[config.mk]
export PLATFORM = ihp-sg13g2
export DESIGN_NAME = stack_queue_buf
export DESIGN_NICKNAME = d
export VERILOG_FILES = /design/src/rtl/stack_pkg.sv /design/src/rtl/stack_ram.sv /design/src/rtl/stack_queue_buf.sv
export SDC_FILE = /design/constraint.sdc
export NUM_CORES = 1
export LEC_CHECK = 0
export ABC_CLOCK_PERIOD_IN_PS = 2400
export BUFFER_PORTS_ARGS = -buffer_cell sg13g2_buf_2
export CAP_MARGIN = 20
export CORE_MARGIN = 17
export CORE_UTILIZATION = 35
export CTS_BUF_LIST = sg13g2_buf_16
export CTS_CLUSTER_DIAMETER = 150
export CTS_CLUSTER_SIZE = 4
export DETAILED_ROUTE_END_ITERATION = 8
export PLACE_DENSITY = 0.56
export SLEW_MARGIN = 25
export SYNTH_ARGS = -nofsm -noshare
export SYNTH_HDL_FRONTEND = slang
export SYNTH_SLANG_ARGS = --single-unit
[constraint.sdc]
create_clock -name CLK -period 2.4 [get_ports CLK]
set_input_delay 0.12 -clock CLK [delete_from_list [all_inputs] [get_ports CLK]]
set_output_delay 0.12 -clock CLK [all_outputs]
set_load 0.02 [all_outputs]
[src/rtl/stack_pkg.sv]
// Shared types and size helpers for the LIFO/FIFO operand buffer.
package stack_pkg;

    typedef enum logic {MODE_LIFO = 1'b0, MODE_FIFO = 1'b1} stk_mode_t;

    localparam int unsigned DEF_DATA_SIZE  = 8;
    localparam int unsigned DEF_STACK_SIZE = 4;

    function automatic int unsigned depth_of(input int unsigned addr_w);
        return 32'd1 << addr_w;
    endfunction

    // One extra bit so the count can represent a completely full buffer.
    function automatic int unsigned cnt_w_of(input int unsigned addr_w);
        return addr_w + 32'd1;
    endfunction

endpackage

[src/rtl/stack_ram.sv]
// DEPTH x DATA_SIZE register file: one synchronous write port, one asynchronous read port.
module stack_ram #(
    parameter int unsigned DATA_SIZE = 8,
    parameter int unsigned ADDR_W    = 4
) (
    input  logic                 clk_i,
    input  logic                 we_i,
    input  logic [ADDR_W-1:0]    waddr_i,
    input  logic [DATA_SIZE-1:0] wdata_i,
    input  logic [ADDR_W-1:0]    raddr_i,
    output logic [DATA_SIZE-1:0] rdata_o
);

    localparam int unsigned DEPTH = 32'd1 << ADDR_W;

    logic [DATA_SIZE-1:0] mem_q [DEPTH];

    always_ff @(posedge clk_i) begin
        if (we_i) begin
            mem_q[waddr_i] <= wdata_i;
        end
    end

    assign rdata_o = mem_q[raddr_i];

endmodule

[src/rtl/stack_queue_buf.sv]
// Run-time selectable LIFO/FIFO buffer with registered pop data, occupancy flags and sticky errors.
module stack_queue_buf
    import stack_pkg::*;
#(
    parameter int unsigned DATA_SIZE  = DEF_DATA_SIZE,
    parameter int unsigned STACK_SIZE = DEF_STACK_SIZE,
    parameter int unsigned AF_LEVEL   = depth_of(STACK_SIZE) - 32'd2,
    parameter int unsigned AE_LEVEL   = 32'd1
) (
    input  logic                  CLK,
    input  logic                  RST,
    input  logic                  MODE,
    input  logic                  W,
    input  logic                  R,
    input  logic                  FLUSH,
    input  logic                  CLR_ERR,
    input  logic [DATA_SIZE-1:0]  DATA_WR,
    output logic [DATA_SIZE-1:0]  DATA_RD,
    output logic                  RD_VALID,
    output logic [STACK_SIZE:0]   COUNT,
    output logic                  stack_full,
    output logic                  stack_empty,
    output logic                  ALMOST_FULL,
    output logic                  ALMOST_EMPTY,
    output logic                  OVERFLOW,
    output logic                  UNDERFLOW
);

    localparam int unsigned DEPTH  = depth_of(STACK_SIZE);
    localparam int unsigned ADDR_W = STACK_SIZE;
    localparam int unsigned CNT_W  = cnt_w_of(STACK_SIZE);

    logic [CNT_W-1:0]     count_q, count_d;
    logic [ADDR_W-1:0]    wptr_q, wptr_d;
    logic [ADDR_W-1:0]    rptr_q, rptr_d;
    stk_mode_t            mode_q, mode_d;
    logic [DATA_SIZE-1:0] data_rd_q, data_rd_d;
    logic                 rd_valid_q, rd_valid_d;
    logic                 ovf_q, ovf_d;
    logic                 unf_q, unf_d;

    logic                 empty, full;
    logic                 pop_acc, push_acc;
    logic [ADDR_W-1:0]    lifo_top;
    logic [ADDR_W-1:0]    ram_waddr, ram_raddr;
    logic [DATA_SIZE-1:0] ram_rdata;

    assign empty    = (count_q == '0);
    assign full     = (count_q == CNT_W'(DEPTH));
    assign lifo_top = ADDR_W'(count_q - CNT_W'(1));

    // FLUSH masks both requests so they neither move data nor raise errors.
    assign pop_acc  = R && !empty && !FLUSH;
    assign push_acc = W && (!full || pop_acc) && !FLUSH;

    // A LIFO push paired with a pop overwrites the slot being popped.
    always_comb begin
        ram_raddr = lifo_top;
        ram_waddr = pop_acc ? lifo_top : ADDR_W'(count_q);
        if (mode_q == MODE_FIFO) begin
            ram_raddr = rptr_q;
            ram_waddr = wptr_q;
        end
    end

    stack_ram #(
        .DATA_SIZE (DATA_SIZE),
        .ADDR_W    (ADDR_W)
    ) u_ram (
        .clk_i   (CLK),
        .we_i    (push_acc),
        .waddr_i (ram_waddr),
        .wdata_i (DATA_WR),
        .raddr_i (ram_raddr),
        .rdata_o (ram_rdata)
    );

    always_comb begin
        count_d    = count_q;
        wptr_d     = wptr_q;
        rptr_d     = rptr_q;
        mode_d     = mode_q;
        data_rd_d  = data_rd_q;
        rd_valid_d = 1'b0;
        ovf_d      = (ovf_q && !CLR_ERR) || (W && !push_acc && !FLUSH);
        unf_d      = (unf_q && !CLR_ERR) || (R && !pop_acc && !FLUSH);

        if (empty && !push_acc) begin
            mode_d = stk_mode_t'(MODE);
        end

        if (FLUSH) begin
            count_d = '0;
            wptr_d  = '0;
            rptr_d  = '0;
        end else begin
            if (pop_acc) begin
                data_rd_d  = ram_rdata;
                rd_valid_d = 1'b1;
            end
            if (push_acc && !pop_acc) begin
                count_d = count_q + CNT_W'(1);
            end else if (pop_acc && !push_acc) begin
                count_d = count_q - CNT_W'(1);
            end
            if (mode_q == MODE_FIFO) begin
                if (push_acc) wptr_d = wptr_q + ADDR_W'(1);
                if (pop_acc)  rptr_d = rptr_q + ADDR_W'(1);
            end
        end
    end

    always_ff @(posedge CLK) begin
        if (RST) begin
            count_q    <= '0;
            wptr_q     <= '0;
            rptr_q     <= '0;
            mode_q     <= MODE_LIFO;
            data_rd_q  <= '0;
            rd_valid_q <= 1'b0;
            ovf_q      <= 1'b0;
            unf_q      <= 1'b0;
        end else begin
            count_q    <= count_d;
            wptr_q     <= wptr_d;
            rptr_q     <= rptr_d;
            mode_q     <= mode_d;
            data_rd_q  <= data_rd_d;
            rd_valid_q <= rd_valid_d;
            ovf_q      <= ovf_d;
            unf_q      <= unf_d;
        end
    end

    assign COUNT        = count_q;
    assign DATA_RD      = data_rd_q;
    assign RD_VALID     = rd_valid_q;
    assign OVERFLOW     = ovf_q;
    assign UNDERFLOW    = unf_q;
    assign stack_full   = full;
    assign stack_empty  = empty;
    assign ALMOST_FULL  = (count_q >= CNT_W'(AF_LEVEL));
    assign ALMOST_EMPTY = (count_q <= CNT_W'(AE_LEVEL));

endmodule

== After elaboration in Yosys (flattened, before gate mapping) ==
Memory sizes are Yosys's and may differ from the RTL's. A register that Yosys moved wholly into a read port is not among the register bits.
Index checks and enable logic that the tools add are counted.

* Add/subtract/negate cells: 4
* $lt $le $gt $ge: 2
* Equal/unequal tests: 1
* Muxes and demuxes: 8
* Bitwise gates (word level): 1
* Reduce and logical (&&, ||, !) cells: 28

{| class="wikitable"
|+ Operators with widths
! operator !! count
|-
| logical AND 1 bit || 13
|-
| 2-to-1 mux 4 bit || 3
|-
| 2-to-1 mux 5 bit || 2
|-
| adder 4 x 1 -> 4 bit, second input constant || 2
|-
| zero test 1 bit || 6
|-
| AND reduction 2 bit || 3
|-
| adder 5 x 1 -> 5 bit, second input constant || 1
|-
| equality test 5 bit, second input constant || 1
|-
| greater-or-equal comparator 5 x 4 -> 1 bit, second input constant || 1
|-
| <= comparator 5 x 1 -> 1 bit, second input constant || 1
|-
| zero test 5 bit || 1
|-
| subtractor 5 x 1 -> 5 bit, second input constant || 1
|-
| logical OR 1 bit || 3
|-
| 2-to-1 mux 1 bit || 3
|-
| nonzero test 2 bit || 1
|-
| OR reduction 2 bit || 1
|-
| inverter 1 bit || 1
|}

* Flip-flop bits (word level): 17
* Bits in writable memories: 128
* Bits of input ports: 15
* Logic and storage cells: 52
* Memories: 1

{| class="wikitable"
|+ Memories
! memory !! depth !! bits a word !! read ports !! clocked after memory_dff !! wr ports !! line !! RTL
|-
| u_ram.mem_q || 16 || 8 || 1 || 1 || 1 || stack_ram.sv:16 || <nowiki>logic [DATA_SIZE-1:0] mem_q [DEPTH];</nowiki>
|}

== Depth between registers and ports, before layout ==
Gate-level depths: netlist (run 1).

* Depth after elaboration: 11
* Gate-level depth with buffers: 10
* Depth with buffers taken out: 6

== Cells and area by module ==
From an unflattened synthesis (run 1), not the netlist that was laid out.

* Cell total of the unflattened synthesis: 585
* Area, all modules: 13,763.3 sq um

{| class="wikitable"
|+ By module, submodules not included
! module !! times used !! cells each !! area an instance (sq um) !! seq. area each (sq um)
|-
| stack_ram || 1 || 386 || 10,923.9 || 6,270.6
|-
| stack_queue_buf || 1 || 199 || 2,839.4 || 1,224.7
|}

== Worst setup path after synthesis (run 1) ==
OpenSTA, ideal clock, no wires.

* Kind: reg2reg
* Start point: register count_q[4] (netlist: COUNT[4])
* End point: memory u_ram.mem_q[5][0]
* Library setup time: 0.122 ns
* Data arrival time: 1.577 ns
* Slack: 0.701 ns
* Cell stages (with the launch flop): 10
* Buffers on the path: 3
* Period minus slack after synthesis: 1.699 ns
* Path through: dfrbpq_1 buf_4 nor4_1 nor3_1 or3_1 and2_1 buf_1 nand4_1 buf_4 mux2_1

* Longest elaborated chain between the ends: 9
* Elaborated cells between the ends (all ways): 13
* Classes of those cells: eq/ne: 1; mux: 4; reduce/logical: 8

{| class="wikitable"
|+ RTL lines
! item !! line !! RTL
|-
| from (decl) || stack_queue_buf.sv:33 || <nowiki>logic [CNT_W-1:0] count_q, count_d;</nowiki>
|-
| from (signal assigned) || stack_queue_buf.sv:124 || <nowiki>count_q <= count_d;</nowiki>
|-
| zero test 5 bit || stack_queue_buf.sv:48 || <nowiki>assign empty = (count_q == '0);</nowiki>
|-
| zero test 1 bit || stack_queue_buf.sv:53 || <nowiki>assign pop_acc = R && !empty && !FLUSH;</nowiki>
|-
| logical AND 1 bit (2 in a row) || stack_queue_buf.sv:53 ||
|-
| logical OR 1 bit || stack_queue_buf.sv:54 || <nowiki>assign push_acc = W && (!full || pop_acc) && !FLUSH;</nowiki>
|-
| logical AND 1 bit (2 in a row) || stack_queue_buf.sv:54 ||
|-
| 2-to-1 mux 1 bit || stack_ram.sv:19 || <nowiki>if (we_i) begin</nowiki>
|-
| 2-to-1 mux 1 bit (not written as such) || stack_ram.sv:20 || <nowiki>mem_q[waddr_i] <= wdata_i;</nowiki>
|-
| to (decl) || stack_ram.sv:16 ||
|}

Several ways; a longest one is shown, not always the timed one.

== Worst setup path after layout (run 1) ==
* Start point: register count_q[1] (netlist: COUNT[1])
* End point: memory u_ram.mem_q[13][0]

Same word-level chain as after synthesis.

==> results of run 1 <==
-- worst reg2reg max path: cells and delay by family, from the launching register on --
kind	cells	stage delay, ns
AND/OR/NAND/NOR	3	1.00
XOR/XNOR	1	0.18
flip-flops	1	0.26
AO/OA/AOI/OAI	1	0.18
buffers and inverters	1	0.13
multiplexers	1	0.27
-- sequential cells by signal, indices dropped and copies added, names as in the netlist --
| name | cells |
|---|---|
| COUNT | 5 |
| DATA_RD | 8 |
| OVERFLOW | 1 |
| RD_VALID | 1 |
| UNDERFLOW | 1 |
| mode_q | 1 |
| rptr_q | 4 |
| u_ram.mem_q | 128 |
| wptr_q | 4 |
-- metal layers --
| layer | vias up | routed length (µm) | track usage (%) |
|---|---|---|---|
| Metal1 | 2774 | - | - |
| Metal2 | 2313 | 13400 | 15.4 |
| Metal3 | 67 | 11600 | 10.4 |
| Metal4 | 0 | 345 | 0.0556 |
| Metal5 | - | 0 | 0 |
-- path summary, 6_finish.rpt --
check	start	slack, ns	endpoint
setup reg to reg	COUNT[1]	0.26	u_ram.mem_q[13][0]
hold / removal	DATA_WR[2]	0.03	u_ram.mem_q[10][2]
hold reg to reg	DATA_RD[0]	0.28	DATA_RD[0]
setup / recovery	COUNT[1]	0.26	u_ram.mem_q[13][0]
-- power by group --
group,total [mW],internal (mW),switching [mW]
clock,4.01,2.96,1.05
combinational,0.464,0.252,0.212
sequential,3.90,3.81,0.0884
-- cells by family after synthesis --
group           share of synthesized area (%)
simple gates                             12.1
other cells                            0.0519
xor+xnor                                 1.66
compound gates                           2.86
mux                                      22.8
flops                                    53.6
buf+inv                                  6.95
-- cells in the mapped netlist (5+ instances only) --
cell      instances
mux2_1          159
buf_4            21
a22oi_1          16
nand2_1          71
nand4_1          22
buf_2             5
xor2_1            6
nand3_1          44
mux4_1            8
nor2_1           23
inv_1            52
nor2b_1           6
o21ai_1          15
buf_1            36
dfrbpq_1        153
nand2b_1          8
xnor2_1          10
-- metrics by stage --
stage / setup slack (ns) / hold slack, ns
6_report: 0.264 / 0.0325
5_1_grt: 0.0410 / 0.00802
4_1_cts: 0.225 / 0.00800
3_5_place_dp: 0.249 / 0.280
3_3_place_gp: 0.314 / 0.274
2_1_floorplan: 0.701 / 0.173
-- what timing repair did --
item / CTS / global route
setup buffers: 0 / 0
hold buffers: 1 / 0
hold endpoints to repair: 3 / 0
-- layout make-up --
class,count,area (µm²),share of cell area [%]
clock buffer,49,2220,12.8
sequential,153,7500,43.1
multi-input combinational,417,5510,31.7
tie,153,1110,6.39
timing repair buffer,86,702,4.04
clock inverter,7,38.1,0.219
inverter,53,290,1.67
==> flow_summary_export.csv, run 1 <==
group,metric,value,unit
floorplan,die_h,234,µm
clocking,insertion_delay,0.29,ns
clocking,clk_path_buf_depth,3,
timing,hold_viol_final,0,
clocking,root_buffer,"buf_16",
setup_path,critical-path-top-delay-family,"simple AND/OR/NAND/NOR gates",
drt,drt_iter0_drc,265,
timing,slew_viol_final,0,
layout,finalNonFillerCells,918,
layout,most-common-layout-cells,"mux2_1, dfrbpq_1, tiehi",
power,cellLeakagePower,1480,nW
timing,rsz0062_at_grt,"false",
synth,synth.distinct_cells,33,
setup_path,worstSetupStartpointType,"flip-flop",
placement,dp_hpwl,18600,µm
placement,placed_cells,861,
drt,drt-pass1-iter-count,4,
timing,max_clock_freq,0.468,GHz
global_routing,grt_first_pass_wirelength,39200,µm
placement,placed_area,15100,µm²
synth,yosys.area.top_type,"dfrbpq_1",
layout,areaGrowthSynthToFinish,24.2,%
setup_path,crit_type,"reg -> reg",
status,status,"complete, but fails checks",
floorplan,die_area,54700,µm²
setup_path,reg2reg_depth,7,
power,peakVddDrop,11.9,mV
synth,ys.flop_type,"dfrbpq_1",
timing,setup_violations,0,
floorplan,taps,0,
synth,syn-cell-area,14000,µm²
global_routing,grt_max_degree,17,
clocking,cts_tree,"done",
run,drv_cap,0,
timing,drv_fanout,1,
layout,layout.nets,928,
clocking,clk_pin_slew,0.02,ns
drt,ant_nets,0,
drt,vias,5154,
drt,routedWlPerCell,27.6,µm
floorplan,rows,52,
timing,clock-skew-final,0.00624,ns
placement,io_buffers,34,
drt,route.detailed.drc,0,
layout,final_core_util,44.4,%
power,p_total,8.38,mW
layout,nFillCells,2308,
timing,slew_headroom,67.5,%
worst_hold_path,min_delay_path_depth,2,
global_routing,grt_pass1_vias,5546,
synth,synth_top_area_share,53.6,%
setup_path,path_depth,7,
floorplan,coreArea,39200,µm²
global_routing,grt_usage,6.35,%
power,power.density,482,nW/µm²
timing,fin_crit_sh,89.0,%
synth,synth_warnings,1,
synth,postSynthCellCount,689,
placement,place_congestion,0.475,
setup_path,crit_path_end_kind,"flip-flop",
clocking,cts_sinks,153,
synth,synthTopCellsByArea,"dfrbpq_1, mux2_1, nand2_1",
clocking,post_cts_resized,0,
layout,stdcell_area,17400,µm²
drt,via_per_inst,5.61,
setup_path,worstPathBufferInverterCount,1,
floorplan,die_w,234,µm
clocking,h-tree-depth,5,
setup_path,cpMaxStageDelayCell,"nand4_1",
synth,syn-mean-instance-area,20.3,µm²
setup_path,arrival,2.30,ns
setup_path,crit_chain,"nor4_1, nor3_1, xnor2_1, a21o_1, buf_1, nand4_1, mux2_1",
synth,ys_ff_latch,153,
floorplan,start_util,35.7,%
global_routing,antenna_found_initial,0,
setup_path,worstPathRequired,2.56,ns
global_routing,globalRouteOverflowTotal,0,
timing,tightest_slew,0.814,ns
setup_path,path_max_fanout,8,
status,violations,"fanout limit",
setup_path,max_stage_delay,0.66,ns
clocking,numCtsBuffers,49,
layout,num_antenna_cells,0,
drt,wirelength,25300,µm
timing,finalCriticalPeriod,2.14,ns
timing,fin_setup_tns,0,ns
layout,final_common_cell,"mux2_1",
layout,drive_gt1_share,9.80,%
synth,yosysSeqAreaShare,53.6,%
floorplan,io_pins,35,
worst_hold_path,min_path_type,"in -> reg",
Note: power is estimated with default switching activity, not from simulation.
==> inputs of run 2 (changes only) <==
REMOVE_ABC_BUFFERS = 1   (was default)
==> run 2 against run 1 <==
The run still ends with fanout limit unresolved. Design area is 0.99% higher. Critical path depth did not move. Non-clock buffer count up 15. Critical path type unchanged. Highest routed layer unchanged.
==> flow_summary_export.csv, run 2 (same netlist as run 1, synthesis figures left out) <==
group,metric,value,unit
placement,place_ws,0.413,ns
timing,hold_viol_final,0,
clocking,cts_sinks,153,
layout,num_antenna_cells,0,
floorplan,die_area,54700,µm²
status,status,"complete, but fails checks",
drt,via_per_inst,5.57,
clocking,cts_tree,"done",
placement,dp_hpwl,19200,µm
timing,hold_ws,0.0381,ns
drt,routedWlPerCell,28.2,µm
timing,slew_headroom,79.0,%
setup_path,crit_path_end_kind,"flip-flop",
drt,drt-pass1-iter-count,4,
floorplan,die_w,234,µm
power,p_total,8.40,mW
power,power.density,479,nW/µm²
timing,fin_crit_sh,83.6,%
placement,io_buffers,34,
timing,max_clock_freq,0.498,GHz
timing,tightest_slew,0.526,ns
status,violations,"fanout limit",
timing,clock-skew-final,0.0176,ns
placement,placed_area,15200,µm²
timing,finalCriticalPeriod,2.01,ns
floorplan,start_util,35.7,%
layout,stdcell_area,17500,µm²
layout,regMostFlops,"u_ram.mem_q",
timing,slew_viol_final,0,
layout,final_common_cell,"mux2_1",
layout,areaGrowthSynthToFinish,25.4,%
drt,ant_nets,0,
drt,vias,5198,
setup_path,crit_type,"reg -> reg",
clocking,post_cts_resized,0,
drt,drt_iter0_drc,208,
timing,drv_fanout,1,
clocking,insertion_delay,0.30,ns
floorplan,io_pins,35,
global_routing,antenna_found_initial,0,
drt,wirelength,26300,µm
clocking,clk_path_buf_depth,3,
floorplan,die_h,234,µm
power,peakVddDrop,4.99,mV
floorplan,rows,52,
clocking,numCtsBuffers,49,
worst_hold_path,min_path_type,"in -> reg",
global_routing,globalRouteOverflowTotal,0,
setup_path,worstSetupStartpointType,"flip-flop",
global_routing,grt_usage,6.56,%
setup_path,path_max_fanout,8,
setup_path,worstPathRequired,2.57,ns
layout,most-common-layout-cells,"mux2_1, dfrbpq_1, tiehi",
run,drv_cap,0,
timing,rsz0062_at_grt,"false",
timing,layout_setup_ws,0.393,ns
setup_path,arrival,2.17,ns
clocking,root_buffer,"buf_16",
power,cellLeakagePower,1470,nW
floorplan,taps,0,
placement,place_congestion,0.449,
timing,setup_violations,0,
clocking,h-tree-depth,5,
global_routing,grt_first_pass_wirelength,40100,µm
timing,fin_setup_tns,0,ns
layout,drive_gt1_share,10.5,%
global_routing,grt_pass1_vias,5638,
floorplan,coreArea,39200,µm²
drt,route.detailed.drc,0,
layout,layout.nets,943,
global_routing,grt_max_degree,17,
clocking,clk_pin_slew,0.02,ns
layout,largest_reg_flops,128,
[run 2: cell types whose count changed in the layout (fill, tap and decap cells not counted), sizes merged]
cell         delta
dlygate4sd3     +2
buf            +13
[run 2: layout make-up]
class | instances | area, µm²
multi-input combinational | 417 | 5510
clock buffer | 49 | 2220
inverter | 53 | 290
timing repair buffer | 101 | 875
clock inverter | 7 | 38.1
fill | 2272 | 21600
tie | 153 | 1110
sequential | 153 | 7500
[run 2: report_power, final]
group          internal (mW)  switching [mW]
clock                   2.96            1.05
combinational          0.258           0.224
sequential              3.81          0.0874
total                   7.03            1.36
[run 2: repair_timing]
action,CTS,global route
hold buffers,2,1
hold endpoints to repair,4,2
setup buffers,0,0
[run 2: stage by stage]
step,std cells,utilization (%)
floorplan,776,-
global placement,874,38.9
detailed placement,874,38.9
CTS,932,44.8
global route,933,44.8
finish,933,44.8
[run 2: path summary, 6_finish.rpt]
check / start / end / slack, ns / depth (start not counted)
max: COUNT[1] / u_ram.mem_q[1][0] / 0.39 / 7
min: DATA_WR[2] / u_ram.mem_q[13][2] / 0.04 / 2
max reg2reg: COUNT[1] / u_ram.mem_q[1][0] / 0.39 / 7
min reg2reg: DATA_RD[0] / DATA_RD[0] / 0.28 / 2
[run 2: worst max-delay path, cell delays in order (launching register included)]
cell and delay, ns:
dfrbpq_1 0.25, buf_4 0.14, or3_1 0.19, o21ai_1 0.13
nand3_1 0.14, a221oi_1 0.29, nand3_1 0.50, mux2_1 0.23
[run 2: per-layer routing]
metal	up-vias	track usage [%]	wire length, µm
Metal1	2812	-	-
Metal3	39	11.5	12600
Metal4	0	0	117
Metal2	2347	15.1	13600
Metal5	-	0	0
==> inputs of run 3 (changes only) <==
ABC_CLOCK_PERIOD_IN_PS = 1660   (was 2400)
PLACE_DENSITY = 0.58   (was 0.56)
clock period = 1.66 ns   (was 2.4 ns; I/O delays follow)
==> run 3 against run 2 <==
Register-to-register slack got worse by 0.32 ns. Sequential share of layout area shrank 1.2 points. Final cell count grew 3.8%. Die area is the same. Combinational power up 48%. Via count grew 1.3%. Highest routed layer unchanged. Critical path depth up 1. Worst setup slack got worse by 0.32 ns. Design area is 3.0% higher. Count of clock-buffer cells in the layout unchanged. Clock skew shrank 0.012 ns. Non-clock buffer count rose by 35. The flow still finishes with violations (fanout limit).
==> flow_summary_export.csv, run 3 (same netlist as run 1, synthesis figures left out) <==
group,metric,value,unit
global_routing,antenna_found_initial,0,
timing,fin_setup_tns,0,ns
drt,ant_nets,0,
placement,dp_hpwl,18600,µm
status,status,"complete, but fails checks",
layout,most-common-layout-cells,"mux2_1, tiehi, dfrbpq_1",
drt,wirelength,25700,µm
layout,final_common_cell,"mux2_1",
setup_path,crit_path_end_kind,"flip-flop",
timing,slew_headroom,87.4,%
floorplan,die_h,234,µm
worst_hold_path,min-delay-start,"DATA_WR[6]",
timing,max_clock_freq,0.632,GHz
timing,rsz0062_at_grt,"true",
status,violations,"fanout limit",
setup_path,max_stage_delay,0.24,ns
global_routing,grt_usage,6.44,%
timing,drv_fanout,1,
layout,areaGrowthSynthToFinish,29.1,%
setup_path,worstPathRequired,1.83,ns
timing,slew_viol_final,0,
timing,clock-skew-final,0.00552,ns
setup_path,crit_type,"reg -> reg",
clocking,h-tree-depth,5,
run,drv_cap,0,
setup_path,crit_chain,"or3_1, or4_1, a21o_1, a221oi_1, buf_2, nand3_1, buf_8, mux2_1",
clocking,root_buffer,"buf_16",
floorplan,coreArea,39200,µm²
clocking,clk_pin_slew,0.02,ns
drt,drt-pass1-iter-count,4,
setup_path,path_max_fanout,8,
floorplan,rows,52,
drt,drt_iter0_drc,211,
clocking,insertion_delay,0.29,ns
clocking,cts_sinks,153,
timing,hold_ws,0.0306,ns
floorplan,taps,0,
clocking,cts_tree,"done",
drt,route.detailed.drc,0,
power,cellLeakagePower,1450,nW
placement,placed_area,15600,µm²
global_routing,grt_pass1_vias,5684,
setup_path,worstSetupStartpointType,"flip-flop",
worst_hold_path,min_delay_path_depth,2,
layout,layout.nets,978,
setup_path,worstPathBufferInverterCount,2,
placement,io_buffers,34,
layout,nFillCells,2268,
drt,via_per_inst,5.44,
timing,tightest_slew,0.316,ns
clocking,numCtsBuffers,49,
clocking,clk_path_buf_depth,3,
placement,place_congestion,0.452,
layout,regMostFlops,"u_ram.mem_q",
setup_path,cpMaxStageDelayCell,"or4_1",
setup_path,arrival,1.75,ns
layout,ff_latch_area,7500,µm²
drt,vias,5264,
floorplan,die_w,234,µm
power,p_total,12.2,mW
timing,fin_crit_sh,95.4,%
global_routing,globalRouteOverflowTotal,0,
global_routing,grt_first_pass_wirelength,39700,µm
floorplan,die_area,54700,µm²
timing,hold_viol_final,0,
setup_path,reg2reg_depth,8,
setup_path,r2r-start,"COUNT[0]",
floorplan,start_util,35.7,%
timing,finalCriticalPeriod,1.58,ns
layout,final_core_util,46.1,%
floorplan,io_pins,35,
worst_hold_path,min_path_type,"in -> reg",
setup_path,r2r_end,"u_ram.mem_q[10][1]",
power,power.density,673,nW/µm²
power,peakVddDrop,8.73,mV
layout,num_antenna_cells,0,
layout,drive_gt1_share,13.8,%
layout,largest_reg_flops,128,
worst_hold_path,hold_end,"u_ram.mem_q[10][6]",
global_routing,grt_max_degree,17,
setup_path,critical-path-top-delay-family,"simple AND/OR/NAND/NOR gates",
timing,setup_violations,0,
drt,routedWlPerCell,26.5,µm
setup_path,rrSetupSlack,0.08,ns
layout,stdcell_area,18100,µm²
layout,multi_input_area,5530,µm²
-- run 3: cell count changes in the layout (fill, tap and decap cells not counted), sizes merged --
cell,previous run,this run
dlygate4sd3,3,6
buf,147,179
-- run 3: layout make-up --
type                    instances  share of cell area (%)
clock buffers                  49                    12.3
clock inverters                 7                   0.211
inverters                      53                    1.62
multi-input cells             417                    30.6
flip-flops and latches        153                    41.5
tie cells                     153                    6.15
repair buffers                136                    7.56
-- run 3: what timing repair did --
| action | in CTS | in global routing |
|---|---|---|
| pin swaps | 1 | 6 |
| endpoints found under the hold margin | 11 | 0 |
| setup buffers | 1 | 6 |
| resized for setup | 0 | 15 |
| setup endpoints to repair | 8 | 136 |
| hold buffers | 6 | 0 |
-- run 3: how the worst max path moves through the flow --
stage               startpoint                  to  depth (start not counted)
floorplan             COUNT[1]          DATA_RD[0]                          6
global placement      COUNT[1]  u_ram.mem_q[15][4]                          8
detailed placement    COUNT[1]  u_ram.mem_q[15][2]                          8
CTS                   COUNT[0]  u_ram.mem_q[15][2]                          9
global route          COUNT[1]   u_ram.mem_q[5][6]                          7
finish                COUNT[0]  u_ram.mem_q[10][1]                          8
-- run 3: stage by stage --
step	cells	worst slack, ns
final	968	0.0769
after global routing	968	-0.0306
after CTS	962	0.0141
after detailed placement	899	-0.0590
after global placement	899	-0.0776
after floorplan	776	-0.539
-- run 3: per-layer routing --
| metal | global-route usage (%) | wire (µm) | up-vias |
|---|---|---|---|
| Metal1 | - | - | 2877 |
| Metal2 | 15.2 | 13400 | 2349 |
| Metal3 | 11.0 | 12000 | 38 |
| Metal4 | 0 | 228 | 0 |
| Metal5 | 0 | 0 | - |
-- run 3: where the power goes --
group | internal [mW] | switching, mW
logic | 0.396 | 0.317
registers | 5.51 | 0.120
clock network | 4.28 | 1.52
total | 10.2 | 1.96
-- run 3: worst register-to-register path, stage delays in order (launching register included) --
cell      delay [ns]
dfrbpq_2        0.19
or3_1           0.19
or4_1           0.24
a21o_1          0.13
a221oi_1        0.17
buf_2           0.14
nand3_1         0.14
buf_8           0.14
mux2_1          0.14
